**config.mk**
```make
export PLATFORM = asap7
export DESIGN_NAME = stopwatch_display_scan
export DESIGN_NICKNAME = d
export VERILOG_FILES = /design/src/rtl/stopwatch_disp_pkg.sv /design/src/rtl/bcd_to_7seg.sv /design/src/rtl/stopwatch_display_scan.sv
export SDC_FILE = /design/constraint.sdc
export NUM_CORES = 1
export LEC_CHECK = 0
export ABC_AREA = 0
export BUFFER_PORTS_ARGS = -buffer_cell BUFx2_ASAP7_75t_R
export CORE_AREA = 2 2 11.1 11.3
export CORNER = TC
export DETAILED_ROUTE_END_ITERATION = 6
export DIE_AREA = 0 0 13.1 13.3
export PLACE_DENSITY_LB_ADDON = 0.1
export RECOVER_POWER = 25
export SLEW_MARGIN = 25
export SYNTH_ARGS = -nofsm -noshare
export SYNTH_HDL_FRONTEND = slang
export SYNTH_SLANG_ARGS = --single-unit
export TNS_END_PERCENT = 20
```
**constraint.sdc**
```tcl
# times in ps, capacitances in fF
create_clock -name clk_in -period 410 [get_ports clk_in]
set_input_delay 20.5 -clock clk_in [delete_from_list [all_inputs] [get_ports clk_in]]
set_output_delay 20.5 -clock clk_in [all_outputs]
set_load 1 [all_outputs]
```
**src/rtl/stopwatch_disp_pkg.sv**
```systemverilog
// Shared constants for the stopwatch display scanner: active-low segment codes
// and the digit-index type.
package stopwatch_disp_pkg;

  localparam logic [6:0] SEG_BLANK = 7'h7F;
  localparam logic [6:0] SEG_DASH  = 7'h3F;

  // Active-low a..g patterns for decimal digits; entry 9 is leftmost.
  localparam logic [9:0][6:0] SEG_TABLE = {
    7'h10, 7'h00, 7'h78, 7'h02, 7'h12,
    7'h19, 7'h30, 7'h24, 7'h79, 7'h40
  };

  typedef logic [1:0] digit_idx_t;

  localparam digit_idx_t IDX_LAST = 2'd3;
  localparam digit_idx_t IDX_SEP  = 2'd2;

endpackage

```
**src/rtl/bcd_to_7seg.sv**
```systemverilog
// Combinational BCD digit to active-low seven-segment decoder; non-BCD codes
// render as a dash and raise o_invalid.
module bcd_to_7seg
  import stopwatch_disp_pkg::*;
(
  input  logic [3:0] i_bcd,
  output logic [6:0] o_seg,
  output logic       o_invalid
);

  always_comb begin
    o_invalid = (i_bcd > 4'd9);
    o_seg     = SEG_DASH;
    for (int k = 0; k < 10; k++) begin
      if (i_bcd == 4'(k)) o_seg = SEG_TABLE[k];
    end
  end

endmodule

```
**src/rtl/stopwatch_display_scan.sv**
```systemverilog
// Multiplexed 4-digit common-anode display driver with per-frame snapshot,
// leading-zero blanking, blink and sticky invalid-digit flag.
// Optional minutes/seconds separator on DP: define STOPWATCH_DP_SEPARATOR_EN.
module stopwatch_display_scan
  import stopwatch_disp_pkg::*;
#(
  parameter int SCAN_DIV     = 50000,
  parameter int BLINK_FRAMES = 64
) (
  input  logic        clk_in,
  input  logic        RESET,
  input  logic [15:0] BCD_IN,
  input  logic        BLINK,
  input  logic        BLANK_LZ,
  output logic [6:0]  SEG,
  output logic [3:0]  AN,
  output logic        DP,
  output logic        FRAME,
  output logic        ERR
);

  localparam int PRE_W = (SCAN_DIV > 2) ? $clog2(SCAN_DIV) : 1;
  localparam int BF_W  = (BLINK_FRAMES > 2) ? $clog2(BLINK_FRAMES) : 1;
  localparam logic [PRE_W-1:0] PRE_LAST = PRE_W'(SCAN_DIV - 1);
  localparam logic [BF_W-1:0]  BF_LAST  = BF_W'(BLINK_FRAMES - 1);

  logic [PRE_W-1:0] r_pre;
  digit_idx_t       r_idx;
  logic [15:0]      r_shadow;
  logic             r_load_pending;
  logic [BF_W-1:0]  r_bf_cnt;
  logic             r_phase;
  logic [6:0]       r_seg;
  logic [3:0]       r_an;
  logic             r_err;

  logic             w_tick;
  logic             w_frame_end;
  logic [3:0][6:0]  w_dig_seg;
  logic [3:0]       w_dig_inv;
  logic             w_blank_slot;
  logic             w_blink_off;
  logic             w_hide;

  assign w_tick      = (r_pre == PRE_LAST);
  assign w_frame_end = w_tick && (r_idx == IDX_LAST);

  // All four shadow digits are decoded so ERR covers the whole snapshot.
  for (genvar gi = 0; gi < 4; gi++) begin : g_dec
    bcd_to_7seg u_dec (
      .i_bcd     (r_shadow[4*gi +: 4]),
      .o_seg     (w_dig_seg[gi]),
      .o_invalid (w_dig_inv[gi])
    );
  end

  assign w_blank_slot = BLANK_LZ &&
                        (((r_idx == 2'd3) && (r_shadow[15:12] == 4'd0)) ||
                         ((r_idx == 2'd2) && (r_shadow[15:8]  == 8'd0)));
  assign w_blink_off  = BLINK && r_phase;
  assign w_hide       = r_load_pending || w_blank_slot || w_blink_off;

  // The prescaler idles during the load cycle so digit0 gets a full slot.
  always_ff @(posedge clk_in) begin
    if (RESET) begin
      r_pre          <= '0;
      r_idx          <= '0;
      r_shadow       <= '0;
      r_load_pending <= 1'b1;
    end else if (r_load_pending) begin
      r_shadow       <= BCD_IN;
      r_load_pending <= 1'b0;
    end else begin
      if (w_tick) begin
        r_pre <= '0;
        r_idx <= r_idx + 2'd1;
      end else begin
        r_pre <= r_pre + PRE_W'(1);
      end
      if (w_frame_end) r_shadow <= BCD_IN;
    end
  end

  always_ff @(posedge clk_in) begin
    if (RESET || !BLINK) begin
      r_bf_cnt <= '0;
      r_phase  <= 1'b0;
    end else if (w_frame_end) begin
      if (r_bf_cnt == BF_LAST) begin
        r_bf_cnt <= '0;
        r_phase  <= ~r_phase;
      end else begin
        r_bf_cnt <= r_bf_cnt + BF_W'(1);
      end
    end
  end

  always_ff @(posedge clk_in) begin
    if (RESET) begin
      r_an  <= 4'hF;
      r_seg <= SEG_BLANK;
      r_err <= 1'b0;
    end else begin
      r_err <= r_err | (|w_dig_inv);
      if (w_hide) begin
        r_an  <= 4'hF;
        r_seg <= SEG_BLANK;
      end else begin
        r_an  <= ~(4'b0001 << r_idx);
        r_seg <= w_dig_seg[r_idx];
      end
    end
  end

`ifdef STOPWATCH_DP_SEPARATOR_EN
  logic r_dp;

  always_ff @(posedge clk_in) begin
    if (RESET) r_dp <= 1'b1;
    else       r_dp <= w_hide || (r_idx != IDX_SEP);
  end

  assign DP = r_dp;
`else
  assign DP = 1'b1;
`endif

  assign SEG   = r_seg;
  assign AN    = r_an;
  assign FRAME = w_frame_end;
  assign ERR   = r_err;

endmodule
```
**asap7_excerpts/config.mk**
```make
# Some lines of asap7/config.mk
# The design's config.mk overrides what is set with ?=.
export DONT_USE_CELLS          = *x1p*_ASAP7* *xp*_ASAP7*
export DONT_USE_CELLS          += SDF* ICG*
export PLACE_DENSITY ?= 0.60
export MIN_ROUTING_LAYER       ?= M2
export MIN_CLK_ROUTING_LAYER   ?= M4
export MAX_ROUTING_LAYER       ?= M7
```
**asap7_excerpts/tech.lef**
```lef
# Some lines of asap7/lef/asap7_tech_1x_201209.lef
LAYER M1
  TYPE ROUTING ;
  DIRECTION VERTICAL ;
  PITCH 0.036 ;
  WIDTH 0.018 ;
END M1
LAYER M2
  TYPE ROUTING ;
  DIRECTION HORIZONTAL ;
  WIDTH 0.018 ;
  PITCH 0.045 0.036 ;
END M2
LAYER M3
  TYPE ROUTING ;
  DIRECTION VERTICAL ;
  PITCH 0.036 ;
  WIDTH 0.018 ;
END M3
LAYER M4
  TYPE ROUTING ;
  DIRECTION HORIZONTAL ;
  PITCH 0.048 ;
  WIDTH 0.024 ;
END M4
LAYER M5
  TYPE ROUTING ;
  DIRECTION VERTICAL ;
  PITCH 0.048 ;
  WIDTH 0.024 ;
END M5
LAYER M6
  TYPE ROUTING ;
  DIRECTION HORIZONTAL ;
  PITCH 0.064 ;
  WIDTH 0.032 ;
END M6
LAYER M7
  TYPE ROUTING ;
  DIRECTION VERTICAL ;
  PITCH 0.064 ;
  WIDTH 0.032 ;
  TYPE ROUTING ;
  DIRECTION VERTICAL ;
END M7
# Some lines of asap7/lef/asap7sc7p5t_28_R_1x_220121a.lef
SITE asap7sc7p5t
  CLASS CORE ;
  SIZE 0.054 BY 0.270 ;
END asap7sc7p5t
```
**asap7_excerpts/setRC.tcl**
```tcl
# Some lines of asap7/setRC.tcl
# kohm/um and fF/um, for estimates until the routed wires are extracted.
set_layer_rc -layer M2 -resistance 4.62311E-02 -capacitance 1.84542E-01
set_layer_rc -layer M3 -resistance 3.63251E-02 -capacitance 1.53955E-01
set_layer_rc -layer M4 -resistance 2.03083E-02 -capacitance 1.89434E-01
set_layer_rc -layer M5 -resistance 1.93005E-02 -capacitance 1.71593E-01
set_layer_rc -layer M6 -resistance 1.18619E-02 -capacitance 1.76146E-01
set_layer_rc -layer M7 -resistance 1.25311E-02 -capacitance 1.47030E-01
set_wire_rc -signal -resistance 3.23151E-02 -capacitance 1.73323E-01
set_wire_rc -clock -resistance 5.13971E-02 -capacitance 1.44549E-01
```
**asap7_excerpts/cells.lib**
```liberty
/* Excerpt of the cell library that the flow read, with its values unchanged. Cells: for some kinds
   of gate, the type with the most total area after synthesis of the first run. Some cells of the
   worst setup path after synthesis of the first run are included. Delay tables are given for some
   arcs of that path, cut to the rows and columns near its slews and loads. The other tables are
   samples, cut to their first index points. All files have the units and conditions of the first.
   Everything else is left out. */
/* asap7/lib/NLDM/asap7sc7p5t_AO_RVT_TT_nldm_211120.lib.gz */
library (asap7sc7p5t_AO_RVT_TT_nldm_211120) {
  delay_model : table_lookup;
  capacitive_load_unit (1,ff);
  leakage_power_unit : "1pW";
  time_unit : "1ps";
  voltage_unit : "1V";
  nom_temperature : 25;
  nom_voltage : 0.7;
  operating_conditions (PVT_0P7V_25C) {
    process : 1;
    temperature : 25;
    voltage : 0.7;
  }
  cell (AO21x1_ASAP7_75t_R) {
    area : 0.08748;
    leakage_power () {
      value : 121.333;
    }
    pin (Y) {
      direction : output;
      function : "(A1 * A2) + (B)";
    }
    pin (A1) {
      direction : input;
      capacitance : 0.556025;
    }
    pin (A2) {
      direction : input;
      capacitance : 0.57002;
    }
    pin (B) {
      direction : input;
      capacitance : 0.570737;
    }
  }
}
/* asap7/lib/NLDM/asap7sc7p5t_INVBUF_RVT_TT_nldm_220122.lib.gz */
library (asap7sc7p5t_INVBUF_RVT_TT_nldm_211120) {
  lu_table_template (delay_template_7x7_x1) {
    variable_1 : input_net_transition;
    variable_2 : total_output_net_capacitance;
  }
  cell (BUFx3_ASAP7_75t_R) {
    area : 0.08748;
    pin (Y) {
      direction : output;
      function : "A";
      timing () {
        related_pin : "A";
        timing_sense : positive_unate;
        timing_type : combinational;
        cell_fall (delay_template_7x7_x1) {
          index_1 ("10, 20");
          index_2 ("2.88, 5.76");
          values ( \
            "20.5664, 24.3236", \
            "24.2364, 27.9728" \
          );
        }
      }
    }
    pin (A) {
      direction : input;
      capacitance : 0.62959;
    }
  }
}
/* asap7/lib/NLDM/asap7sc7p5t_OA_RVT_TT_nldm_211120.lib.gz */
library (asap7sc7p5t_OA_RVT_TT_nldm_211120) {
  cell (OA211x2_ASAP7_75t_R) {
    area : 0.11664;
    leakage_power () {
      value : 158.446;
    }
    pin (Y) {
      direction : output;
      function : "(A1 * B * C) + (A2 * B * C)";
    }
    pin (A1) {
      direction : input;
      capacitance : 0.488092;
    }
    pin (A2) {
      direction : input;
      capacitance : 0.516908;
    }
    pin (B) {
      direction : input;
      capacitance : 0.393812;
    }
    pin (C) {
      direction : input;
      capacitance : 0.404454;
    }
  }
}
/* asap7/lib/NLDM/asap7sc7p5t_SEQ_RVT_TT_nldm_220123.lib */
library (asap7sc7p5t_SEQ_RVT_TT_nldm_220123) {
  lu_table_template (delay_template_7x7) {
    variable_1 : input_net_transition;
    variable_2 : total_output_net_capacitance;
  }
  power_lut_template (passive_power_template_7x1) {
    variable_1 : input_transition_time;
  }
  cell (DFFHQNx1_ASAP7_75t_R) {
    area : 0.2916;
    leakage_power () {
      value : 229.737;
    }
    pin (QN) {
      direction : output;
      function : "IQN";
      timing () {
        related_pin : "CLK";
        timing_sense : non_unate;
        timing_type : rising_edge;
        cell_fall (delay_template_7x7) {
          index_1 ("5, 10");
          index_2 ("1.44, 2.88, 5.76, 11.52");
          values ( \
            "50.6291, 58.9449, 71.3712, 92.0028", \
            "52.3665, 60.6831, 73.1098, 93.7363" \
          );
        }
      }
    }
    pin (CLK) {
      direction : input;
      capacitance : 0.474736;
      internal_power () {
        when : "(!D * !QN)";
        fall_power (passive_power_template_7x1) {
          index_1 ("5, 10, 20");
          values ( \
            "0.573837, 0.570405, 0.564506" \
          );
        }
      }
    }
    pin (D) {
      direction : input;
      capacitance : 0.558822;
    }
    ff (IQN,IQNN) {
      clocked_on : "CLK";
      next_state : "!D";
    }
  }
}
/* asap7/lib/NLDM/asap7sc7p5t_SIMPLE_RVT_TT_nldm_211120.lib.gz */
library (asap7sc7p5t_SIMPLE_RVT_TT_nldm_211120) {
  lu_table_template (delay_template_7x7_x1) {
    variable_1 : input_net_transition;
    variable_2 : total_output_net_capacitance;
  }
  cell (AND3x2_ASAP7_75t_R) {
    area : 0.10206;
    pin (Y) {
      direction : output;
      function : "(A * B * C)";
      timing () {
        related_pin : "C";
        timing_sense : positive_unate;
        timing_type : combinational;
        cell_rise (delay_template_7x7_x1) {
          index_1 ("5, 10, 20");
          index_2 ("1.44, 2.88");
          values ( \
            "28.4728, 32.6831", \
            "29.4697, 33.7003", \
            "31.2282, 35.4503" \
          );
        }
      }
    }
    pin (A) {
      direction : input;
      capacitance : 0.590458;
    }
    pin (B) {
      direction : input;
      capacitance : 0.550805;
    }
    pin (C) {
      direction : input;
      capacitance : 0.584114;
    }
  }
  cell (NAND2x1_ASAP7_75t_R) {
    area : 0.08748;
    leakage_power () {
      value : 91.2355;
    }
    pin (Y) {
      direction : output;
      function : "(!A) + (!B)";
      timing () {
        related_pin : "B";
        timing_sense : negative_unate;
        timing_type : combinational;
        cell_rise (delay_template_7x7_x1) {
          index_1 ("10, 20, 40");
          index_2 ("0.72, 1.44");
          values ( \
            "10.162, 13.1686", \
            "13.3084, 16.7799", \
            "17.7759, 22.5123" \
          );
        }
      }
    }
    pin (A) {
      direction : input;
      capacitance : 0.990183;
    }
    pin (B) {
      direction : input;
      capacitance : 0.990331;
    }
  }
  cell (OR3x1_ASAP7_75t_R) {
    area : 0.08748;
    leakage_power () {
      value : 98.7865;
    }
    pin (Y) {
      direction : output;
      function : "(A) + (B) + (C)";
    }
    pin (A) {
      direction : input;
      capacitance : 0.591509;
    }
    pin (B) {
      direction : input;
      capacitance : 0.553062;
    }
    pin (C) {
      direction : input;
      capacitance : 0.553348;
    }
  }
  cell (OR4x1_ASAP7_75t_R) {
    area : 0.10206;
    pin (Y) {
      direction : output;
      function : "(A) + (B) + (C) + (D)";
      timing () {
        related_pin : "B";
        timing_sense : positive_unate;
        timing_type : combinational;
        cell_fall (delay_template_7x7_x1) {
          index_1 ("20, 40");
          index_2 ("2.88, 5.76, 11.52");
          values ( \
            "48.1986, 59.2439, 78.9521", \
            "52.866, 63.899, 83.5631" \
          );
        }
      }
    }
    pin (A) {
      direction : input;
      capacitance : 0.596175;
    }
    pin (B) {
      direction : input;
      capacitance : 0.551855;
    }
    pin (C) {
      direction : input;
      capacitance : 0.547777;
    }
    pin (D) {
      direction : input;
      capacitance : 0.567232;
    }
  }
}
```
# Word-level counts from Yosys, hierarchy flattened
# Index checks and enable logic that the tools add are counted.
# word_totals
wordCells,129
in_bits,20
output_inout_bits,14
ff_bits,54
# classes
order_cmp,5
n_bitwise,4
muxes,47
n_shift,1
n_reduce_logical,20
eq_ne,40
addsub,3
# ops
op,n
$mux W7,41
$eq A4 B3 Y1 const B,16
$mux W16,3
$eq A4 B2 Y1 const B,8
$eq A4 B4 Y1 const B,8
$add A16 B1 Y16 const B,1
$eq A16 B16 Y1 const B,1
$eq A4 B1 Y1 const B,4
$gt A4 B4 Y1 const B,4
$logic_not A4 Y1,4
$bmux W7 S2,1
$logic_not A8 Y1,1
$add A6 B1 Y6 const B,1
$eq A6 B6 Y1 const B,1
$mux W6,1
$logic_and A1 B1 Y1,5
$eq A2 B2 Y1 const B,2
$logic_or A1 B1 Y1,4
$not A4 Y4,1
$reduce_and A2 Y1,2
$reduce_or A4 Y1,1
$shl A1 B2 Y4 const A,1
$lt A2 B3 Y1 const B,1
$add A2 B1 Y2 const B,1
other kinds (6),7

# Longest topological paths before layout
# Gate-level depths: netlist of the first run.
# logic_depth
word_depth,13
depth_mapped,7
depth_no_buf,5

# Modules after synthesis
# A second synthesis of the first run with hierarchy kept.
# unflattened
cells_unflattened,387
area_unflattened_um2,45.942
# modules_own_cells
module,instances,seq_area_each_um2,area_per_inst_um2,cells_per_inst
stopwatch_display_scan,1,15.746,36.610,291
bcd_to_7seg,4,0.000,2.333,24

# Least setup slack after synthesis of the first run
# Ideal clock, no wire load.
# synth_timing
path_kind,reg2reg
from,register r_pre[3]
to,register r_pre[14]
setup_time_ps,20.2
slack_ps,120.7
synth_period_minus_slack_ps,289.3
n_path_buf,1
t_arrival_ps,269.1
required_ps,389.8
stages_incl_launch_ff,7
path_cell_list,DFFHQNx1 > OR4x1 > OR5x1 > BUFx3 > OR4x1 > NAND2x1 > AND3x2
# synth_between
elab_chain_cells,2
elab_cells_between_ends,3
classes_between,1 x add/sub; 1 x eq/ne; 1 x mux
# synth_lines
item,line_no,text
from (decl),stopwatch_display_scan.sv:27,logic [PRE_W-1:0] r_pre;
from (signal assigned),stopwatch_display_scan.sv:78,r_pre <= r_pre + PRE_W'(1);
$add A16 B1 Y16 or $eq A16 B16 Y1 (tied branches),"stopwatch_display_scan.sv:78, stopwatch_display_scan.sv:45",
$mux W16 (*),stopwatch_display_scan.sv:74,if (w_tick) begin
# Mark *: on every way between the ends. The rest lies on a longest branch, timed or not.
# A chain may end at the register's enable or synchronous reset.

# Final worst setup path of the first run
# layout_timing
from,register r_pre[0]
to,register r_shadow[0]
# layout_between
elab_chain_cells,3
# layout_lines
item,line_no,text
$eq A16 B16 Y1,stopwatch_display_scan.sv:45,assign w_tick = (r_pre == PRE_LAST);
$logic_and A1 B1 Y1,stopwatch_display_scan.sv:46,assign w_frame_end = w_tick && (r_idx == IDX_LAST);
$reduce_bool A2 Y1 (no source line),-,
to (signal assigned),stopwatch_display_scan.sv:68,r_shadow <= '0;
to (signal assigned),stopwatch_display_scan.sv:71,r_shadow <= BCD_IN;
to (signal assigned),stopwatch_display_scan.sv:80,if (w_frame_end) r_shadow <= BCD_IN;
to (decl),stopwatch_display_scan.sv:29,logic [15:0] r_shadow;
# No other way between the ends.

# Cells and area after synthesis of the first run, for the excerpt's cell types
# synth_cells_by_type
cell_type,n,total_area_um2
DFFHQNx1,54,15.746
NAND2x1,40,3.499
AO21x1,28,2.449
OA211x2,20,2.333
OR3x1,23,2.012
OR4x1,8,0.816
BUFx3,2,0.175
AND3x2,1,0.102
types not in the excerpt (23),191,17.409
all cells,367,44.542

# Cell delays on the worst setup path before layout of the first run
# Ideal clock, no wire load.
# synth_launch
path_kind,reg2reg
launch_clock_arrival_ps,0.0
# synth_path_arcs
cell_type,arc,edge_in_out,input_slew_ps,load_cap_fF,cell_delay_ps
DFFHQNx1,CLK -> QN,rise -> fall,0.0,3.62,60.4
OR4x1,B -> Y,fall -> fall,39.6,3.15,53.8
OR5x1,E -> Y,fall -> fall,30.6,0.63,49.6
BUFx3,A -> Y,fall -> fall,15.7,5.06,25.5
OR4x1,C -> Y,fall -> fall,16.0,0.99,39.8
NAND2x1,B -> Y,fall -> rise,16.3,0.58,11.5
AND3x2,C -> Y,rise -> rise,19.2,0.56,28.5
# synth_capture
t_arrival_ps,269.1
required_ps,389.8
slack_ps,120.7

==> flow_summary.json, run 1 <==
{
  "status": "complete, no violations",
  "dieWidth_um": 13.1,
  "dp.cells": 439,
  "p_leak_nw": 42.3,
  "startpoint_type": "register",
  "slew_violations": 0,
  "final.setup.worst_slack_ps": 96.0,
  "comb_power_share_pct": 17.3,
  "dpl_worst_slack_ps": 105,
  "synth_common_cells": "DFFHQNx1, INVx1, NAND2x1, AO21x1, BUFx2",
  "crit_fanout": 32,
  "setup_violations": 0,
  "synth_compound_area_share_pct": 24.6,
  "clock_power_share_pct": 30.7,
  "ys_async_sr_fraction_pct": 0,
  "finalClockSkew_ps": 6.58,
  "synth_xor_area_share_pct": 2.95,
  "placed_area_um2": 46.9,
  "totalPowerFinal_mw": 0.330,
  "yosys.area.top_type_share_pct": 35.4,
  "synthTopCellsByArea": "DFFHQNx1, NAND2x1, AO21x1",
  "worst_pin_slew_ps": 146,
  "synthAdderAreaFrac_pct": 0,
  "place_congestion": 0.578,
  "area_growth_pct": 13.5,
  "final_layout_size_suffix_gt1_share_pct": 36.1,
  "whs_ps": 2.52,
  "drt-m2-wl_um": 373,
  "tns_ps": 0,
  "synthFlopType": "DFFHQNx1",
  "synth.largest_area_cell": "DFFHQNx1",
  "final-seq-area_um2": 15.7,
  "endpoint_kind": "register",
  "critPathMaxStageDelay_ps": 85,
  "num_io_pins": 34,
  "period_share_pct": 76.6,
  "utilization_pct": 62.9,
  "p_int_mw": 0.244,
  "power.switching_mw": 0.0860,
  "seqPwrFrac_pct": 52.0,
  "cp_top_family": "simple AND/OR/NAND/NOR gates",
  "cp_cell_sequence": "OR4x1 > OR2x2 > OA31x2 > NAND2x1 > OA211x2",
  "drt_wl_total_um": 841,
  "critPathKind": "reg2reg",
  "clock.fmax_mhz": 3180,
  "avgViaCountPerCell": 6.90,
  "drtIter0Drc": 75,
  "r2r_slack_ps": 96,
  "critPathArrivalTime_ps": 360,
  "dp_hpwl_um": 612,
  "clkTransAtPathRegs_ps": 49,
  "cts_root_buf": "BUFx2",
  "core_area_um2": 80.4,
  "fillers": 417,
  "row_count": 33,
  "cts_tree": "built",
  "grt_overflow": 0,
  "grt_util_all_layers_pct": 5.71,
  "synthSimpleGateAreaFrac_pct": 28.6,
  "drc": 0,
  "num_antenna_cells": 0,
  "yosysSeqAreaShare_pct": 35.4,
  "drtAntennaViolNets": 0,
  "ys_seq_elements": 54,
  "nNetsFinal": 435,
  "wire_per_inst_um": 1.74,
  "period_minus_slack_ps": 314,
  "vias": 3324,
  "insertion_delay_ps": 60,
  "cts_sinks": 54,
  "start_util_pct": 55.4,
  "cap_violations": 0,
  "design_area_um2": 50.6,
  "grt_pass1_wl_um": 1340,
  "cts_resized": 0,
  "routed-wl-m3_um": 373,
  "cpMaxStageDelayCell": "DFFHQNx1",
  "synth_comb_area_leader": "simple AND/OR/NAND/NOR gates",
  "cts_made_buffers": 5,
  "fin_cells": 482,
  "yosysMostFrequentCell": "DFFHQNx1",
  "syn-num-nets": 387,
  "irDropWorstVdd_v": 0.00209,
  "r2r_start": "r_pre[0]",
  "relSlewSlack_pct": 54.3,
  "min_path_type": "in2reg",
  "hold_viol": 0,
  "syn_area_um2": 44.5,
  "swShare_pct": 26.1,
  "dr.pass1.iters": 4,
  "holdCritStartpoint": "BCD_IN[0]",
  "grt_pass1_vias": 2877,
  "wl_m4_um": 72,
  "synth_area_per_cell_um2": 0.121,
  "required_ps": 456,
  "yosysWarnings": 1,
  "post_synth_num_cell_types": 31,
  "grt_max_degree": 33,
  "path_buf_inv": 0,
  "port_buffers": 32,
  "die_y_um": 13.3,
  "power.density_mw_per_mm2": 6530,
  "crit_start": "r_pre[0]",
  "rsz0062_at_grt": "false",
  "cts_buffer_depth": 2,
  "synthCells": 367,
  "cts_htree_levels": 2,
  "multi_input_area_um2": 25.0,
  "die-area_um2": 174
}
## worst register-to-register path: stages (launching register included)
cell and delay [ps]:
DFFHQNx1 85, OR4x1 49, OR2x2 30, OA31x2 65
NAND2x1 40, OA211x2 30
## layout by cell type, fill, tap and decap left out, drive strengths merged, types with 4 or more instances in the layout
master	netlist	layout
AO21	28	28
OR3	23	23
OAI21	16	16
NOR2	10	10
NAND2	40	40
XNOR2	6	6
BUF	27	76
OR4	8	8
AND2	20	20
INV	40	40
OA211	20	20
AO33	4	4
AND4	4	4
DFFHQN	54	54
AO221	4	4
AO22	8	8
OA21	12	12
AOI21	4	4
OR2	9	9
AND3	16	16
## repair_timing
action	in CTS	in global routing
setup buffers	0	0
endpoints found under the hold margin	22	15
hold buffers	20	15
## registers in the layout (all words and copies together), names as in the netlist
name,count
AN,4
r_phase,1
r_shadow,16
ERR,1
r_load_pending,1
SEG,7
r_pre,16
r_bf_cnt,6
r_idx,2
## power groups by stage
stage | clock network (mW) | registers (mW) | logic [mW]
5_1_grt | 0.106 | 0.172 | 0.0601
6_report | 0.101 | 0.172 | 0.0569
2_1_floorplan | 0 | 0.170 | 0.0531
3_3_place_gp | 0 | 0.178 | 0.0508
3_5_place_dp | 0 | 0.179 | 0.0512
4_1_cts | 0.102 | 0.172 | 0.0544
## metal layers
metal | track usage (%) | part of all wire [%]
M3 | 10.0 | 44
M5 | 1.24 | 2.6
M4 | 1.81 | 8.6
M2 | 14.9 | 44
M6 | 0 | 0
M7 | 0 | 0
## area by class of cell
class	count	area share, %
inverter	40	3.46
tap	66	3.81
tie	1	0.0865
timing repair buffer	68	9.83
clock buffer	8	2.22
multi-input combinational	245	49.5
sequential	54	31.1
## logic make-up after synthesis
group / count (synthesis)
XOR/XNOR: 8
AND/OR/NAND/NOR: 139
flip-flops: 54
other: 1
buffers and inverters: 67
AO/OA/AOI/OAI: 98
## final timing paths
path	to	cells after the start
max	r_shadow[0]	5
min	r_shadow[0]	3
max reg2reg	r_shadow[0]	5
min reg2reg	r_bf_cnt[4]	1
Power figures use the tool's default switching activity.
==> inputs of run 2 (changes only) <==
Settings changed: ABC_AREA 0 to 1, CORE_AREA 2 2 11.1 11.3 to 2 2 12.2 12.4, DIE_AREA 0 0 13.1 13.3 to 0 0 14.2 14.4.
Clock period 410 ps to 290 ps, I/O delays scaled along.
==> run 2 against run 1 <==
  * Cell count is 26% higher
  * Power is 38% higher
  * Largest power group unchanged
  * First-iteration DRC count is 52% lower
  * Register-to-register slack worse by 85 ps
  * Setup slack worse by 85 ps
  * Utilization is 0.33 points lower
  * Global-route usage is 0.13 points higher
==> flow_summary.json, run 2 <==
{
  "ys_async_sr_fraction_pct": 0,
  "endpoint_kind": "register",
  "cts_htree_levels": 2,
  "grt_pass1_wl_um": 1580,
  "slew_violations": 0,
  "nNetsFinal": 550,
  "grt_util_all_layers_pct": 5.84,
  "cts_made_buffers": 5,
  "final.setup.worst_slack_ps": 11.3,
  "cp_cell_sequence": "INVx2 > NAND2x1 > NOR2x1 > NAND2x2 > NOR2x2 > NAND2x2 > BUFx10 > AOI21x1 > BUFx2 > NOR2x2",
  "post_synth_num_cell_types": 34,
  "die_y_um": 14.4,
  "synth_area_per_cell_um2": 0.122,
  "period_minus_slack_ps": 279,
  "synthCells": 453,
  "placed_area_um2": 58.9,
  "totalPowerFinal_mw": 0.455,
  "final_layout_size_suffix_gt1_share_pct": 30.5,
  "setup_violations": 0,
  "clkTransAtPathRegs_ps": 50,
  "cts_tree": "built",
  "path_buf_inv": 3,
  "worst_pin_slew_ps": 102,
  "synth_xor_area_share_pct": 2.64,
  "grt_max_degree": 24,
  "yosys.area.top_type_share_pct": 28.5,
  "hold_viol": 0,
  "grt_pass1_vias": 3563,
  "num_io_pins": 34,
  "syn-num-nets": 473,
  "dpl_worst_slack_ps": 29.5,
  "dp_hpwl_um": 765,
  "cp_top_family": "simple AND/OR/NAND/NOR gates",
  "synthAdderAreaFrac_pct": 0.475,
  "grt_overflow": 0,
  "power.density_mw_per_mm2": 7210,
  "wire_per_inst_um": 1.57,
  "required_ps": 338,
  "synthTopCellsByArea": "DFFHQNx1, NAND2x1, AOI21x1",
  "synthSimpleGateAreaFrac_pct": 39.0,
  "yosysMostFrequentCell": "INVx1",
  "yosysWarnings": 1,
  "status": "complete, no violations",
  "drtIter0Drc": 36,
  "ys_seq_elements": 54,
  "period_share_pct": 96.1,
  "synth_compound_area_share_pct": 20.6,
  "mostFrequentLayoutCells": "BUFx2, INVx1, NAND2x1",
  "rsz0062_at_grt": "false",
  "area_growth_pct": 14.2,
  "place_congestion": 0.560,
  "avgViaCountPerCell": 5.97,
  "core_area_um2": 101,
  "tns_ps": 0,
  "num_antenna_cells": 0,
  "synth.largest_area_cell": "DFFHQNx1",
  "drc": 0,
  "dr.pass1.iters": 4,
  "finalClockSkew_ps": 7.13,
  "cts_buffer_depth": 2,
  "clock.fmax_mhz": 3590,
  "synth_common_cells": "INVx1, NAND2x1, DFFHQNx1, NOR2x1, AOI21x1",
  "crit_fanout": 21,
  "critPathArrivalTime_ps": 326,
  "critPathKind": "reg2reg",
  "yosysSeqAreaShare_pct": 28.5,
  "dieWidth_um": 14.2,
  "die-area_um2": 204,
  "critPathMaxStageDelay_ps": 77,
  "port_buffers": 32,
  "cts_root_buf": "BUFx2",
  "relSlewSlack_pct": 68.1,
  "min_path_type": "in2reg",
  "drt_wl_total_um": 950,
  "cts_sinks": 54,
  "insertion_delay_ps": 62,
  "row_count": 37,
  "start_util_pct": 54.8,
  "synthFlopType": "DFFHQNx1",
  "drtAntennaViolNets": 0,
  "cpMaxStageDelayCell": "DFFHQNx1",
  "irDropWorstVdd_v": 0.00273,
  "cap_violations": 0,
  "startpoint_type": "register",
  "r2r_slack_ps": 11,
  "synth_comb_area_leader": "simple AND/OR/NAND/NOR gates",
  "utilization_pct": 62.6,
  "design_area_um2": 63.1,
  "final_common_cell": "BUFx2",
  "p_leak_nw": 52.6,
  "vias": 3612,
  "syn_area_um2": 55.3
}
run 2: cell count changes in the layout (fill, tap and decap cells not counted), moves of 14 or more:
cell,before,now
NOR2x2,0,20
NOR2x1,10,50
OR3x1,23,9
OAI21x1,16,34
AOI21x1,4,38
OA211x2,20,2
AO21x1,28,12
NAND2x1,40,55
AND2x2,20,6
INVx1,40,61
run 2: final timing paths:
check / start / endpoint / depth (start not counted)
setup / recovery: r_pre[6] / r_shadow[14] / 10
hold / removal: BCD_IN[6] / r_shadow[6] / 5
setup reg to reg: r_pre[6] / r_shadow[14] / 10
hold reg to reg: ERR / ERR / 2
run 2: stage by stage:
step	std cells	hold slack (ps)
floorplan	453	3.89
global placement	552	39.5
detailed placement	552	39.6
CTS	598	0.134
global route	605	0.140
finish	605	1.85
run 2: cell type report:
| cell class | instances | area (um2) |
|---|---|---|
| fill | 598 | 37.7 |
| multi-input combinational | 315 | 34.7 |
| sequential | 54 | 15.8 |
| timing repair buffer | 87 | 6.66 |
| inverter | 66 | 2.97 |
| tap | 74 | 2.16 |
| clock buffer | 7 | 0.773 |
| clock inverter | 1 | 0.0729 |
| tie | 1 | 0.0437 |
run 2: metal layers:
metal,global-route usage (%),up-vias,wire length (um)
M2,11.9,1874,359
M7,0,-,0
M6,0,0,0
M1,-,1598,-
M3,12.9,109,514
M5,1.81,0,35
M4,1.43,31,40
run 2: timing repair:
item	in CTS	in global routing
setup endpoints to repair	0	3
hold endpoints to repair	23	7
gates resized for setup	0	2
hold buffers	38	3
setup buffers	0	4
run 2: power by group:
| part | total [mW] | switching [mW] | internal (mW) |
|---|---|---|---|
| clock | 0.120 | 0.0723 | 0.0481 |
| sequential | 0.237 | 0.0105 | 0.227 |
| combinational | 0.0976 | 0.0567 | 0.0409 |
| total | 0.455 | 0.140 | 0.316 |
run 2: worst reg2reg max path, stage by stage, from the launching register on:
cell,delay (ps)
DFFHQNx1,77
INVx2,16
NAND2x1,15
NOR2x1,21
NAND2x2,22
NOR2x2,20
NAND2x2,13
BUFx10,31
AOI21x1,17
BUFx2,24
NOR2x2,10
run 2: kinds of logic (layout without fill, tap and decap cells):
family	count (synthesis)	in the layout
buffers and inverters	83	161
other	1	1
AO/OA/AOI/OAI	100	100
adder cells (fa/ha/maj)	2	2
AND/OR/NAND/NOR	204	204
XOR/XNOR	9	9
flip-flops	54	54
